**src/rtl/mult_job_sequencer.sv**
```systemverilog
// Front-end job sequencer for the Booth multiplier.
// Operand pairs arrive over valid/ready and wait in a one-entry pending buffer.
// Each job is issued to the multiplier with a single start pulse. The product is
// captured into a valid/ready result register once fin is seen. A watchdog drops
// any job whose multiplier never finishes, and latches a sticky error flag.
module mult_job_sequencer #(
   parameter int WIDTH   = 3,
   parameter int TIMEOUT = 16
) (
   input  logic               clk,
   input  logic               reset_n,
   input  logic               in_valid,
   output logic               in_ready,
   input  logic [WIDTH-1:0]   in_a,
   input  logic [WIDTH-1:0]   in_b,
   output logic               mul_start,
   output logic [WIDTH-1:0]   mul_m,
   output logic [WIDTH-1:0]   mul_q,
   input  logic               mul_fin,
   input  logic [2*WIDTH-1:0] mul_product,
   output logic               out_valid,
   input  logic               out_ready,
   output logic [2*WIDTH-1:0] out_product,
   output logic               busy,
   output logic               err
);

   localparam int TW = $clog2(TIMEOUT) + 1;
   localparam logic [TW-1:0] TIMER_LAST = TW'(TIMEOUT - 1);

   typedef enum logic [1:0] {
      IDLE  = 2'd0,
      START = 2'd1,
      WAIT  = 2'd2,
      HOLD  = 2'd3
   } state_t;

   state_t             state_r;
   logic               buf_valid_r;
   logic [WIDTH-1:0]   buf_a_r;
   logic [WIDTH-1:0]   buf_b_r;
   logic [TW-1:0]      timer_r;

   logic               accept_s;
   logic               take_s;
   logic               slot_free_s;
   logic               fin_seen_s;
   logic               capture_s;
   logic               timeout_s;

   // Handshake status comes straight from registers, so there is no input-to-output path.
   assign in_ready = !buf_valid_r;
   assign busy     = (state_r != IDLE) || buf_valid_r;
   assign accept_s = in_valid && !buf_valid_r;
   assign take_s   = (state_r == IDLE) && buf_valid_r;

   // Decide whether this cycle captures a product, parks in HOLD or trips the watchdog.
   always_comb begin
      slot_free_s = !out_valid || out_ready;
      fin_seen_s  = 1'b0;
      capture_s   = 1'b0;
      timeout_s   = 1'b0;
      case (state_r)
         WAIT: begin
            // The first WAIT cycle is a guard: fin may still be stale from the last job.
            fin_seen_s = mul_fin && (timer_r != {TW{1'b0}});
            capture_s  = fin_seen_s && slot_free_s;
            timeout_s  = !mul_fin && (timer_r == TIMER_LAST);
         end
         HOLD: begin
            capture_s = out_ready;
         end
         default: begin
            capture_s = 1'b0;
         end
      endcase
   end

   // Pending buffer: filled by an accepted input, emptied when the FSM issues the job.
   always_ff @(posedge clk or negedge reset_n) begin
      if (!reset_n) begin
         buf_valid_r <= 1'b0;
         buf_a_r     <= {WIDTH{1'b0}};
         buf_b_r     <= {WIDTH{1'b0}};
      end else if (accept_s) begin
         buf_valid_r <= 1'b1;
         buf_a_r     <= in_a;
         buf_b_r     <= in_b;
      end else if (take_s) begin
         buf_valid_r <= 1'b0;
      end else begin
         buf_valid_r <= buf_valid_r;
      end
   end

   // Job FSM with registered start pulse, operand outputs, watchdog timer and sticky error.
   always_ff @(posedge clk or negedge reset_n) begin
      if (!reset_n) begin
         state_r   <= IDLE;
         mul_start <= 1'b0;
         mul_m     <= {WIDTH{1'b0}};
         mul_q     <= {WIDTH{1'b0}};
         timer_r   <= {TW{1'b0}};
         err       <= 1'b0;
      end else begin
         case (state_r)
            IDLE: begin
               if (take_s) begin
                  mul_m     <= buf_a_r;
                  mul_q     <= buf_b_r;
                  mul_start <= 1'b1;
                  state_r   <= START;
               end else begin
                  mul_start <= 1'b0;
                  state_r   <= IDLE;
               end
            end
            START: begin
               mul_start <= 1'b0;
               timer_r   <= {TW{1'b0}};
               state_r   <= WAIT;
            end
            WAIT: begin
               mul_start <= 1'b0;
               if (capture_s) begin
                  state_r <= IDLE;
               end else if (fin_seen_s) begin
                  state_r <= HOLD;
               end else if (timeout_s) begin
                  err     <= 1'b1;
                  state_r <= IDLE;
               end else begin
                  timer_r <= timer_r + TW'(1);
               end
            end
            HOLD: begin
               mul_start <= 1'b0;
               if (capture_s) begin
                  state_r <= IDLE;
               end else begin
                  state_r <= HOLD;
               end
            end
            default: begin
               mul_start <= 1'b0;
               state_r   <= IDLE;
            end
         endcase
      end
   end

   // Result register: a capture wins over a consume on the same edge.
   always_ff @(posedge clk or negedge reset_n) begin
      if (!reset_n) begin
         out_valid   <= 1'b0;
         out_product <= {(2*WIDTH){1'b0}};
      end else if (capture_s) begin
         out_valid   <= 1'b1;
         out_product <= mul_product;
      end else if (out_ready) begin
         out_valid   <= 1'b0;
      end else begin
         out_valid   <= out_valid;
      end
   end

endmodule

```
**config.mk**
```make
export PLATFORM = asap7
export DESIGN_NAME = mult_job_sequencer
export DESIGN_NICKNAME = d
export VERILOG_FILES = /design/src/rtl/mult_job_sequencer.sv
export SDC_FILE = /design/constraint.sdc
export NUM_CORES = 1
export LEC_CHECK = 0
export ABC_AREA = 1
export BUFFER_PORTS_ARGS = -buffer_cell BUFx2_ASAP7_75t_R
export CORE_ASPECT_RATIO = 1.75
export CORE_MARGIN = 2
export CORE_UTILIZATION = 25
export CORNER = WC
export DETAILED_ROUTE_END_ITERATION = 16
export PLACE_DENSITY_LB_ADDON = 0.25
export SLEW_MARGIN = 20
export SYNTH_ARGS = -nofsm -noshare
export SYNTH_HDL_FRONTEND = slang
export SYNTH_SLANG_ARGS = --single-unit
```
**constraint.sdc**
```tcl
# times in ps, capacitances in fF
create_clock -name clk -period 505 [get_ports clk]
set_clock_uncertainty 20 [all_clocks]
set_input_delay 101 -clock clk [delete_from_list [all_inputs] [get_ports clk]]
set_output_delay 101 -clock clk [all_outputs]
set_load 2 [all_outputs]
```
======== Word-level counts from Yosys, hierarchy flattened ========
Cells that the tools add are included.
word-level totals
  bits in registers ....................... 29
  latch bits .............................. 0
  bits in writable memories ............... 0
  bits in read-only memories .............. 0
  input bits .............................. 17
  word-level logic and storage cells ...... 61
  memories ................................ 0
cells by class
  add/subtract/negate cells ............... 1
  multiply operators ...................... 0
  div/mod/pow operators ................... 0
  magnitude comparators ................... 0
  equal/unequal tests ..................... 8
  shift-type cells ........................ 0
  mux-type cells .......................... 19
  bitwise operators ....................... 2
  reduce and logical (&&, ||, !) cells .... 20
operators with widths
  operator               count
  $mux W5                3
  $pmux W5 S2            1
  $mux W1                8
  $mux W2                4
  $pmux W2 S4            1
  $reduce_and A4 Y1      2
  $reduce_bool A2 Y1     4
  $ne A2 B2 Y1 const B   3
  $add A5 B1 Y5 const B  1
  $eq A5 B4 Y1 const B   1
  $logic_and A1 B1 Y1    5
  $reduce_bool A5 Y1     1
  $eq A2 B2 Y1 const B   2
  $ne A4 B4 Y1 const B   1
  $pmux W1 S2            2
  $logic_not A1 Y1       3
  $reduce_or A3 Y1       1
  $eq A2 B1 Y1 const B   1
  $logic_not A2 Y1       1
  $logic_or A1 B1 Y1     2
  $not A1 Y1             2
  $reduce_and A2 Y1      1

======== Depth between registers and ports, before layout ========
Gate-level depths: netlist of the first run.
  depth after elaboration ................. 7
  depth in mapped cells ................... 8

======== Least setup slack after synthesis of the first run ========
OpenSTA, ideal clock, no wires.
  path type ............................... reg2reg
  from .................................... register state_r[0]
  to ...................................... register out_product[0]
  setup time .............................. 36.4 ps
  data arrival time ....................... 346.4 ps
  setup slack ............................. 102.1 ps
  stages on the path, launching flop included .. 9
  cells stage by stage .................... DFFASRHQNx1 -> INVx2 -> NOR2x2 -> NAND2x2 -> AOI21x1 -> OAI21x1 -> BUFx12f -> NAND2x2 -> OAI21x1
between the ends
  cells in the longest elaborated chain, start to end .. 2
  elaborated cells between the ends (all ways) .. 3
  those cells by class .................... 2 x eq/ne; 1 x mux
RTL lines
  element                   line  RTL
  start: declaration        38    state_t state_r;
  start signal: assignment  99    state_r <= IDLE;
  start signal: assignment  112   state_r <= START;
  start signal: assignment  115   state_r <= IDLE;
  $eq A2 B2 Y1              63    case (state_r)
  $pmux W1 S2 *             63
  end signal: assignment    156   out_product <= {(2*WIDTH){1'b0}};
  end signal: assignment    159   out_product <= mul_product;
  end: declaration          23    output logic [2*WIDTH-1:0] out_product,
Mark *: on every way between the ends. The rest lies on a longest branch, timed or not.
A chain may end at the register's enable or synchronous reset.

======== Worst setup path in the final report of the first run ========
  from .................................... register state_r[1]
  to ...................................... output port busy
between the ends
  cells in the longest elaborated chain, start to end .. 2
RTL lines
  element             line  RTL
  $reduce_bool A2 Y1  53    assign busy = (state_r != IDLE) || buf_valid_r;
  $logic_or A1 B1 Y1  53
  end: declaration    24    output logic busy,
No other way between the ends.

==> results.toml, run 1 <==
[timing]
finalHoldViolations = 0
slew_headroom_pct = 37.83
clock.fmax_ghz = 2.243
final-setup-viol-count = 0
setup_total_negative_slack_ps = 0
worst_slew_pin_slew_ps = 198.9
period_needed_ps = 445.8
final.period_utilization_pct = 88.28
rsz0062_at_grt = "false"
final_report_max_slew_violation_count = 0

[power_and_ir_drop]
cellLeakagePower_nw = 244.6
vdd_ir_drop_max_mv = 1.530
post-layout-total-power_mw = 0.2765
total_power_density_per_cell_area_nw_per_um2 = 9478

[cts]
clk_pin_slew_worst_paths_ps = 30
ctsResizeCount = 0
cts-root-buf = "BUFx4_ASAP7_75t_R"
cts_buf_count = 5
cts_tree = "built"
cts.sinks = 29
hold_buffers = 0
clk-insertion-delay-late_ps = 78
buffers_inserted_during_post_cts_setup_optimization = 0
clockBufferDepth = 2
deepest_level_of_the_cts_h_tree = 2

[synthesis]
synth.avg_cell_area_sq_um = 0.1400
postSynth.topFlopCell = "DFFASRHQNx1_ASAP7_75t_R"
synth_xor_area_share_pct = 0.7161
ys_ff_latch = 29
synth_compound_gate_area_share_pct = 18.16
postSynthCellCount = 160
yosys.area_share.simple_pct = 22.46
area_share_of_fa_ha_maj_cells_after_synthesis_pct = 0
syn-cell-area_sq_um = 22.40
synth-async-reset-ratio_pct = 100.0
main_combinational_cell_family_by_area_after_synthesis = "simple AND/OR/NAND/NOR gates"
synth.yosys.seq_area_share_pct = 49.09
synth.distinct_cells = 21
number_of_warnings_issued_by_yosys = 1

[run_status]
outcome = "finished clean"

[drt]
routed-via-count = 1479
remaining_drc_errors = 0
drtAntennaViolNets = 0
wl_per_cell_um = 1.386
detail_route.vias_per_cell = 4.680
detailedRoute.firstIterationViolations = 12
drt_wl_total_um = 438
detail_route.first_pass.iterations = 2

[worst_setup_path]
timing.critical_path.required_ps = 384
setup.worst_path.end_class = "primary output"
cp_data_arrival_time_ps = 325
slowest_stage = "DFFASRHQNx1_ASAP7_75t_R"
cp_top_family = "flip-flops"
cpPeakStageDelay_ps = 127
worst-path-buf-inv = 1
worstSetupStartpointType = "register"
criticalPathCategory = "reg -> out"
critical_path.cell_chain = "AND2x2 -> NAND2x1 -> BUFx2"
critical_path_peak_fanout = 5

[global_routing]
grt_max_degree = 30
grt_resource_usage_total_pct = 3.179
grt-ovfl-total = 0
grt_pass1_vias = 1508
grt_first_pass_wirelength_um = 717

[cells_and_area]
drive_above_1_share_pct = 26.55
area_growth_syn_to_layout_pct = 30.27
insertedDiodeCount = 0
nets = 243

[floorplan]
io_pins = 34
floorplan_die_width_um = 11.15
fp.coreArea_sq_um = 85.95
start_util_pct = 26.06
die_height_um = 16.52
floorplan.die_area_sq_um = 184.3
rows = 45

[worst_hold_path]
hold_path.class = "in -> reg"

[placement]
detailed_place_hpwl_um = 357.1
gpl.final_weighted_congestion = 0.5185
buffer_ports.inserted = 33

[run]
cap_viol_max_count = 0
==> logic make-up (layout without fill, tap and decap cells) <==
logic type,count (synthesis),count (layout)
compound gates,39,39
buf+inv,39,77
other cells,1,29
xor+xnor,1,1
simple gates,51,51
flops,29,29
==> power breakdown <==
part           internal, mW  switching (mW)  leakage (nW)  total (mW)
Clock                0.0210          0.0179          13.6      0.0389
Sequential           0.0820          0.0173          65.6      0.0994
Combinational        0.0570          0.0810           165       0.138
==> final timing paths <==
path                                start        endpoint  slack (ps)  depth (start not counted)
setup / recovery               state_r[1]            busy          59                          3
hold / removal             mul_product[1]  out_product[1]          29                          3
setup reg to reg               state_r[0]  out_product[5]          65                          8
hold reg to reg                       err             err          62                          1
max in group asynchronous         reset_n  out_product[3]         383                          1
min in group asynchronous         reset_n             err          36                          1
==> cell usage after synthesis (2+ instances only) <==
master / n / area [sq um]
INVx1_ASAP7_75t_R: 31 / 1.356
DFFASRHQNx1_ASAP7_75t_R: 29 / 10.99
NOR2x1_ASAP7_75t_R: 17 / 1.487
AO21x1_ASAP7_75t_R: 16 / 1.400
OAI21x1_ASAP7_75t_R: 15 / 1.750
NAND2x1_ASAP7_75t_R: 14 / 1.225
AOI21x1_ASAP7_75t_R: 7 / 0.8165
AND2x2_ASAP7_75t_R: 6 / 0.5249
NAND2x2_ASAP7_75t_R: 5 / 0.7290
AND3x1_ASAP7_75t_R: 4 / 0.3499
INVx3_ASAP7_75t_R: 3 / 0.2187
BUFx2_ASAP7_75t_R: 2 / 0.1458
INVx2_ASAP7_75t_R: 2 / 0.1166
NOR3x1_ASAP7_75t_R: 2 / 0.3208
==> routing by layer <==
| metal | track usage [%] | up-vias | share of wire [%] | routed length (um) |
|---|---|---|---|---|
| M1 | - | 588 | - | - |
| M2 | 5.254 | 806 | 32 | 139 |
| M7 | 0 | - | 0 | 0 |
| M3 | 6.907 | 58 | 54 | 235 |
| M4 | 0.9624 | 27 | 5.0 | 22 |
| M6 | 0 | 0 | 0 | 0 |
| M5 | 2.348 | 0 | 9.4 | 41 |
==> through the flow <==
stage,util [%],hold slack (ps),cell area (sq um),worst slack (ps),std cells
floorplan,-,52.75,23.62,102.1,188
global placement,33.03,61.18,28.39,74.34,309
detailed placement,33.03,61.50,28.39,69.73,309
CTS,33.94,25.61,29.17,54.65,316
global route,33.94,25.05,29.17,43.17,316
finish,33.94,28.93,29.17,59.19,316
==> tightest hold or removal path, delay by kind of cell <==
family / cells / cell delay, ps
buffers and inverters: 2 / 36
AOI/OAI and AO/OA: 1 / 13
==> state kept, by name, indices dropped and copies added (netlist names) <==
name,cells
mul_q,3
out_product,6
buf_a_r,3
err,1
timer_r,5
buf_b_r,3
mul_start,1
buf_valid_r,1
out_valid,1
state_r,2
mul_m,3
==> cell usage in the layout, fill, tap and decap left out, types with 5 or more instances in the layout <==
cell type / n
NOR2x1_ASAP7_75t_R: 17
AO21x1_ASAP7_75t_R: 16
TIEHIx1_ASAP7_75t_R: 29
NAND2x2_ASAP7_75t_R: 5
AOI21x1_ASAP7_75t_R: 7
DFFASRHQNx1_ASAP7_75t_R: 29
BUFx2_ASAP7_75t_R: 33
AND2x2_ASAP7_75t_R: 6
INVx1_ASAP7_75t_R: 31
NAND2x1_ASAP7_75t_R: 14
BUFx4_ASAP7_75t_R: 5
OAI21x1_ASAP7_75t_R: 15
==> cell type report <==
type | instances | area (sq um)
inverters | 36 | 1.691
clock inverters | 1 | 0.07290
multi-input cells | 91 | 9.258
fillers | 468 | 56.77
well taps | 90 | 2.624
repair buffers | 34 | 2.552
tie cells | 29 | 1.268
clock buffers | 6 | 0.7144
flip-flops and latches | 29 | 10.99
(Power assumes the default switching activity.)
==> inputs of run 2 (changes only) <==
clock period = 580 ps   (was 505 ps; I/O delays follow)
==> results.toml, run 2 (synthesis gave the netlist of run 1 again) <==
[run_status]
outcome = "finished clean"

[drt]
detailedRoute.firstIterationViolations = 29
drtAntennaViolNets = 0
remaining_drc_errors = 0
wl_per_cell_um = 1.360
routed-via-count = 1448
detail_route.first_pass.iterations = 4
drt_wl_total_um = 431
detail_route.vias_per_cell = 4.568

[cells_and_area]
area_growth_syn_to_layout_pct = 31.18
layout_commonest_cell = "BUFx2_ASAP7_75t_R"
seq_area_sq_um = 10.99
drive_above_1_share_pct = 26.87
final_core_utilization_pct = 34.18
registers.top_by_ff_count = "out_product"
count_of_fill_cells_added_during_filler_insertion = 469
multiInputGateArea_sq_um = 9.258
insertedDiodeCount = 0
largest_register_ff_count = 6
most-common-layout-cells = "34 x BUFx2_ASAP7_75t_R, 31 x INVx1_ASAP7_75t_R, 29 x DFFASRHQNx1_ASAP7_75t_R, 29 x TIEHIx1_ASAP7_75t_R, 17 x NOR2x1_ASAP7_75t_R"
nets = 243
largest_registers = "out_product: 6 flops, timer_r: 5 flops"
layout.cell_area.non_filler_sq_um = 29.38
non_filler_instance_count_after_layout = 317

[worst_setup_path]
criticalPathCategory = "reg -> out"
ff2ff_path_depth = 8
rr_endpoint = "out_product[4]"
setup.reg_to_reg.worst_slack_ps = 135
launch_point_of_the_worst_path = "state_r[1]"
timing.critical_path.required_ps = 444
cp_data_arrival_time_ps = 317
worst_r2r_startpoint = "state_r[0]"
setup.worst_path.end_class = "primary output"
worstSetupStartpointType = "register"
critical_path_peak_fanout = 5

[timing]
finalHoldViolations = 0
slew_headroom_pct = 38.77
setup_total_negative_slack_ps = 0
setup_slack_ps = 126.6
final.period_utilization_pct = 78.16
rsz0062_at_grt = "false"
period_needed_ps = 453.4
clock.fmax_ghz = 2.206
worst_slew_pin_slew_ps = 195.9
final_report_max_slew_violation_count = 0
final-setup-viol-count = 0
hold_slack_ps = 42.26

[floorplan]
start_util_pct = 26.06
floorplan_die_width_um = 11.15
floorplan.die_area_sq_um = 184.3
die_height_um = 16.52
fp.coreArea_sq_um = 85.95
rows = 45
io_pins = 34

[cts]
clk_pin_slew_worst_paths_ps = 29
cts.sinks = 29
buffers_inserted_during_post_cts_setup_optimization = 0
clockBufferDepth = 2
hold_buffers = 0
cts_tree = "built"
ctsResizeCount = 0
cts-root-buf = "BUFx4_ASAP7_75t_R"
cts_buf_count = 5
clk-insertion-delay-late_ps = 78
deepest_level_of_the_cts_h_tree = 2

[global_routing]
grt_pass1_vias = 1443
grt_max_degree = 30
grt_resource_usage_total_pct = 3.107
grt-ovfl-total = 0
grt_first_pass_wirelength_um = 695

[power_and_ir_drop]
total_power_density_per_cell_area_nw_per_um2 = 8429
cellLeakagePower_nw = 247.8
vdd_ir_drop_max_mv = 1.184
post-layout-total-power_mw = 0.2476

[placement]
pre_cts_ws_ps = 132.6
gpl.final_weighted_congestion = 0.5282
detailed_place_hpwl_um = 348
dpl_cell_area_sq_um = 28.31
place_inst = 309
buffer_ports.inserted = 33

[worst_hold_path]
min_delay_worst_endpoint = "out_product[2]"
hold_path.class = "in -> reg"
min-delay-start = "mul_product[2]"
hold_path_depth = 3

[run]
cap_viol_max_count = 0
[run 2: changes by cell type in the layout (fill, tap and decap cells not counted)]
cell                change
BUFx6f_ASAP7_75t_R      -1
INVx3_ASAP7_75t_R       -1
BUFx8_ASAP7_75t_R       +2
BUFx2_ASAP7_75t_R       +1
[run 2: how the worst max path moves through the flow]
stage | end | slack [ps] | depth (start not counted)
after floorplan | out_product[0] | 177 | 8
after global placement | out_product[3] | 140 | 8
after detailed placement | out_product[4] | 133 | 8
after CTS | busy | 122 | 3
after global routing | busy | 111 | 3
final | busy | 127 | 3
[run 2: where the power goes]
part	internal (mW)	total, mW	switching [mW]
Clock	0.0268	0.0427	0.0159
Combinational	0.0489	0.119	0.0696
Sequential	0.0714	0.0863	0.0148
Total	0.147	0.248	0.100
[run 2: worst max-delay path, cell delays in order, from the launching register on]
cell	delay, ps
DFFASRHQNx1_ASAP7_75t_R	126
AND2x2_ASAP7_75t_R	60
NAND2x1_ASAP7_75t_R	18
BUFx2_ASAP7_75t_R	37
[run 2: final cells by class]
type | instances | share of cell area (%)
clock buffers | 8 | 3.623
inverters | 36 | 5.757
multi-input cells | 91 | 31.51
flip-flops and latches | 29 | 37.42
well taps | 90 | 8.933
tie cells | 29 | 4.318
repair buffers | 34 | 8.437
[run 2: routing by layer]
layer / GRT usage [%] / vias up / routed length, um
M4: 0.8968 / 28 / 18
M6: 0 / 0 / 0
M2: 5.219 / 779 / 143
M7: 0 / - / 0
M1: - / 589 / -
M5: 2.259 / 0 / 40
M3: 6.742 / 52 / 229
==> inputs of run 3 (changes only) <==
clock period = 384 ps   (was 580 ps; I/O delays follow)
==> results.toml, run 3 (synthesis gave the netlist of run 1 again) <==
[global_routing]
grt_max_degree = 30
grt.m2_usage_pct = 5.412
grt_pass1_vias = 1563
grtUsagem3_pct = 6.477
grt-ovfl-total = 0
grt_first_pass_wirelength_um = 717
grtUsagem4_pct = 1.115
grt_resource_usage_total_pct = 3.171
top_usage_layer = "M3"

[timing]
worst_slew_pin_slew_ps = 201.1
clock.fmax_ghz = 2.592
final_report_max_slew_violation_count = 0
slew_headroom_pct = 37.17
setup_total_negative_slack_ps = -1.766
final-setup-viol-count = 1
rsz0062_at_grt = "true"
final.period_utilization_pct = 100.5
setup_slack_ps = -1.766
finalHoldViolations = 0
period_needed_ps = 385.8

[drt]
drt_wl_total_um = 453
remaining_drc_errors = 0
detailedRoute.firstIterationViolations = 20
wl_per_cell_um = 1.325
routed-via-count = 1552
drtAntennaViolNets = 0
detail_route.first_pass.iterations = 2
detail_route.vias_per_cell = 4.538

[cts]
cts_tree = "built"
deepest_level_of_the_cts_h_tree = 2
cts.sinks = 29
cts-root-buf = "BUFx4_ASAP7_75t_R"
cts_buf_count = 5
clk-insertion-delay-late_ps = 77
clockBufferDepth = 2
clk_pin_slew_worst_paths_ps = 29

[cells_and_area]
largest_registers = "out_product: 6 flops, timer_r: 5 flops"
most-common-layout-cells = "53 x BUFx2_ASAP7_75t_R, 31 x INVx1_ASAP7_75t_R, 29 x DFFASRHQNx1_ASAP7_75t_R, 29 x TIEHIx1_ASAP7_75t_R, 17 x NOR2x1_ASAP7_75t_R"
final_core_utilization_pct = 36.61
insertedDiodeCount = 0
non_filler_instance_count_after_layout = 342
count_of_fill_cells_added_during_filler_insertion = 465
registers.top_by_ff_count = "out_product"
area_growth_syn_to_layout_pct = 40.49
drive_above_1_share_pct = 34.13
layout_commonest_cell = "BUFx2_ASAP7_75t_R"
largest_register_ff_count = 6
nets = 268

[power_and_ir_drop]
power.sequential.fraction_pct = 31.0
p_int_mw = 0.2431
switching_share_pct = 39.40
vdd_ir_drop_max_mv = 2.070
clk_pwr_share_pct = 16.1
cellLeakagePower_nw = 286.0
total_power_density_per_cell_area_nw_per_um2 = 12760
power.switching_mw = 0.1582
share_comb_of_total_power_pct = 52.9

[floorplan]
fp.coreArea_sq_um = 85.95
rows = 45
io_pins = 34
die_height_um = 16.52
floorplan_die_width_um = 11.15
floorplan.die_area_sq_um = 184.3
start_util_pct = 26.06

[worst_hold_path]
min-delay-start = "mul_product[3]"
hold_path.class = "in -> reg"
hold_path_depth = 3
min_delay_worst_endpoint = "out_product[3]"

[worst_setup_path]
criticalPathCategory = "reg -> out"
worst_r2r_startpoint = "state_r[1]"
setup.reg_to_reg.worst_slack_ps = 9
rr_endpoint = "timer_r[4]"
ff2ff_path_depth = 7
worstSetupStartpointType = "register"
critical_path_peak_fanout = 2
setup.worst_path.end_class = "primary output"
timing.critical_path.required_ps = 287
cp_data_arrival_time_ps = 289

[placement]
pre_cts_ws_ps = 12.73
detailed_place_hpwl_um = 363.5
place_inst = 323
gpl.final_weighted_congestion = 0.5270
buffer_ports.inserted = 33

[run]
cap_viol_max_count = 0

[run_status]
outcome = "finished with violations"
failed_checks = "setup timing"
[run 3: changes by cell type in the layout (fill, tap and decap cells not counted), sizes merged]
cell / delta
BUF: +25
[run 3: layout make-up]
| class | instances | area, sq um | area share (%) |
|---|---|---|---|
| tie | 29 | 1.268 | 4.032 |
| multi-input combinational | 91 | 9.317 | 29.61 |
| sequential | 29 | 10.99 | 34.94 |
| inverter | 36 | 1.691 | 5.375 |
| timing repair buffer | 59 | 4.505 | 14.32 |
| clock buffer | 8 | 1.064 | 3.383 |
| tap | 90 | 2.624 | 8.341 |
[run 3: power by group through the flow]
stage          logic (mW)  registers [mW]  clock network (mW)
6_report            0.212           0.125              0.0645
3_3_place_gp        0.200           0.128                   0
5_1_grt             0.227           0.126              0.0688
3_5_place_dp        0.200           0.129                   0
2_1_floorplan       0.149           0.131                   0
4_1_cts             0.211           0.125              0.0666
[run 3: per-layer routing]
metal	up-vias	wire, um
M5	0	45
M7	-	0
M2	832	155
M3	58	224
M6	0	0
M4	23	28
M1	639	-
[run 3: how the worst max path moves through the flow]
| stage | cells after the start | endpoint | slack, ps | startpoint |
|---|---|---|---|---|
| after global placement | 6 | timer_r[4] | 17 | state_r[1] |
| final | 4 | busy | -2 | state_r[0] |
| after detailed placement | 6 | timer_r[4] | 13 | state_r[1] |
| after global routing | 4 | busy | -17 | state_r[1] |
| after CTS | 4 | busy | -8 | state_r[0] |
| after floorplan | 8 | out_product[0] | -19 | state_r[0] |
[run 3: critical path, cell delays in order (launching register included)]
cell and delay (ps):
DFFASRHQNx1_ASAP7_75t_R 96, BUFx3_ASAP7_75t_R 38, AND2x4_ASAP7_75t_R 29, NAND2x1_ASAP7_75t_R 15, BUFx3_ASAP7_75t_R 34
[run 3: timing repair]
item | CTS | global route
pin swaps | 1 | 0
hold endpoints to repair | 2 | 3
gates cloned | 0 | 1
resized for setup | 4 | 1
setup endpoints to repair | 1 | 8
hold buffers | 2 | 3
setup buffers | 4 | 1
[run 3: metrics by stage]
stage | power [mW] | hold WS, ps | cell area (sq um)
6_report | 0.4016 | 4.786 | 31.46
3_5_place_dp | 0.3287 | 62.73 | 29.41
2_1_floorplan | 0.2803 | 28.55 | 23.62
4_1_cts | 0.4029 | 0.6323 | 31.01
3_3_place_gp | 0.3282 | 62.16 | 29.41
5_1_grt | 0.4219 | 1.616 | 31.46
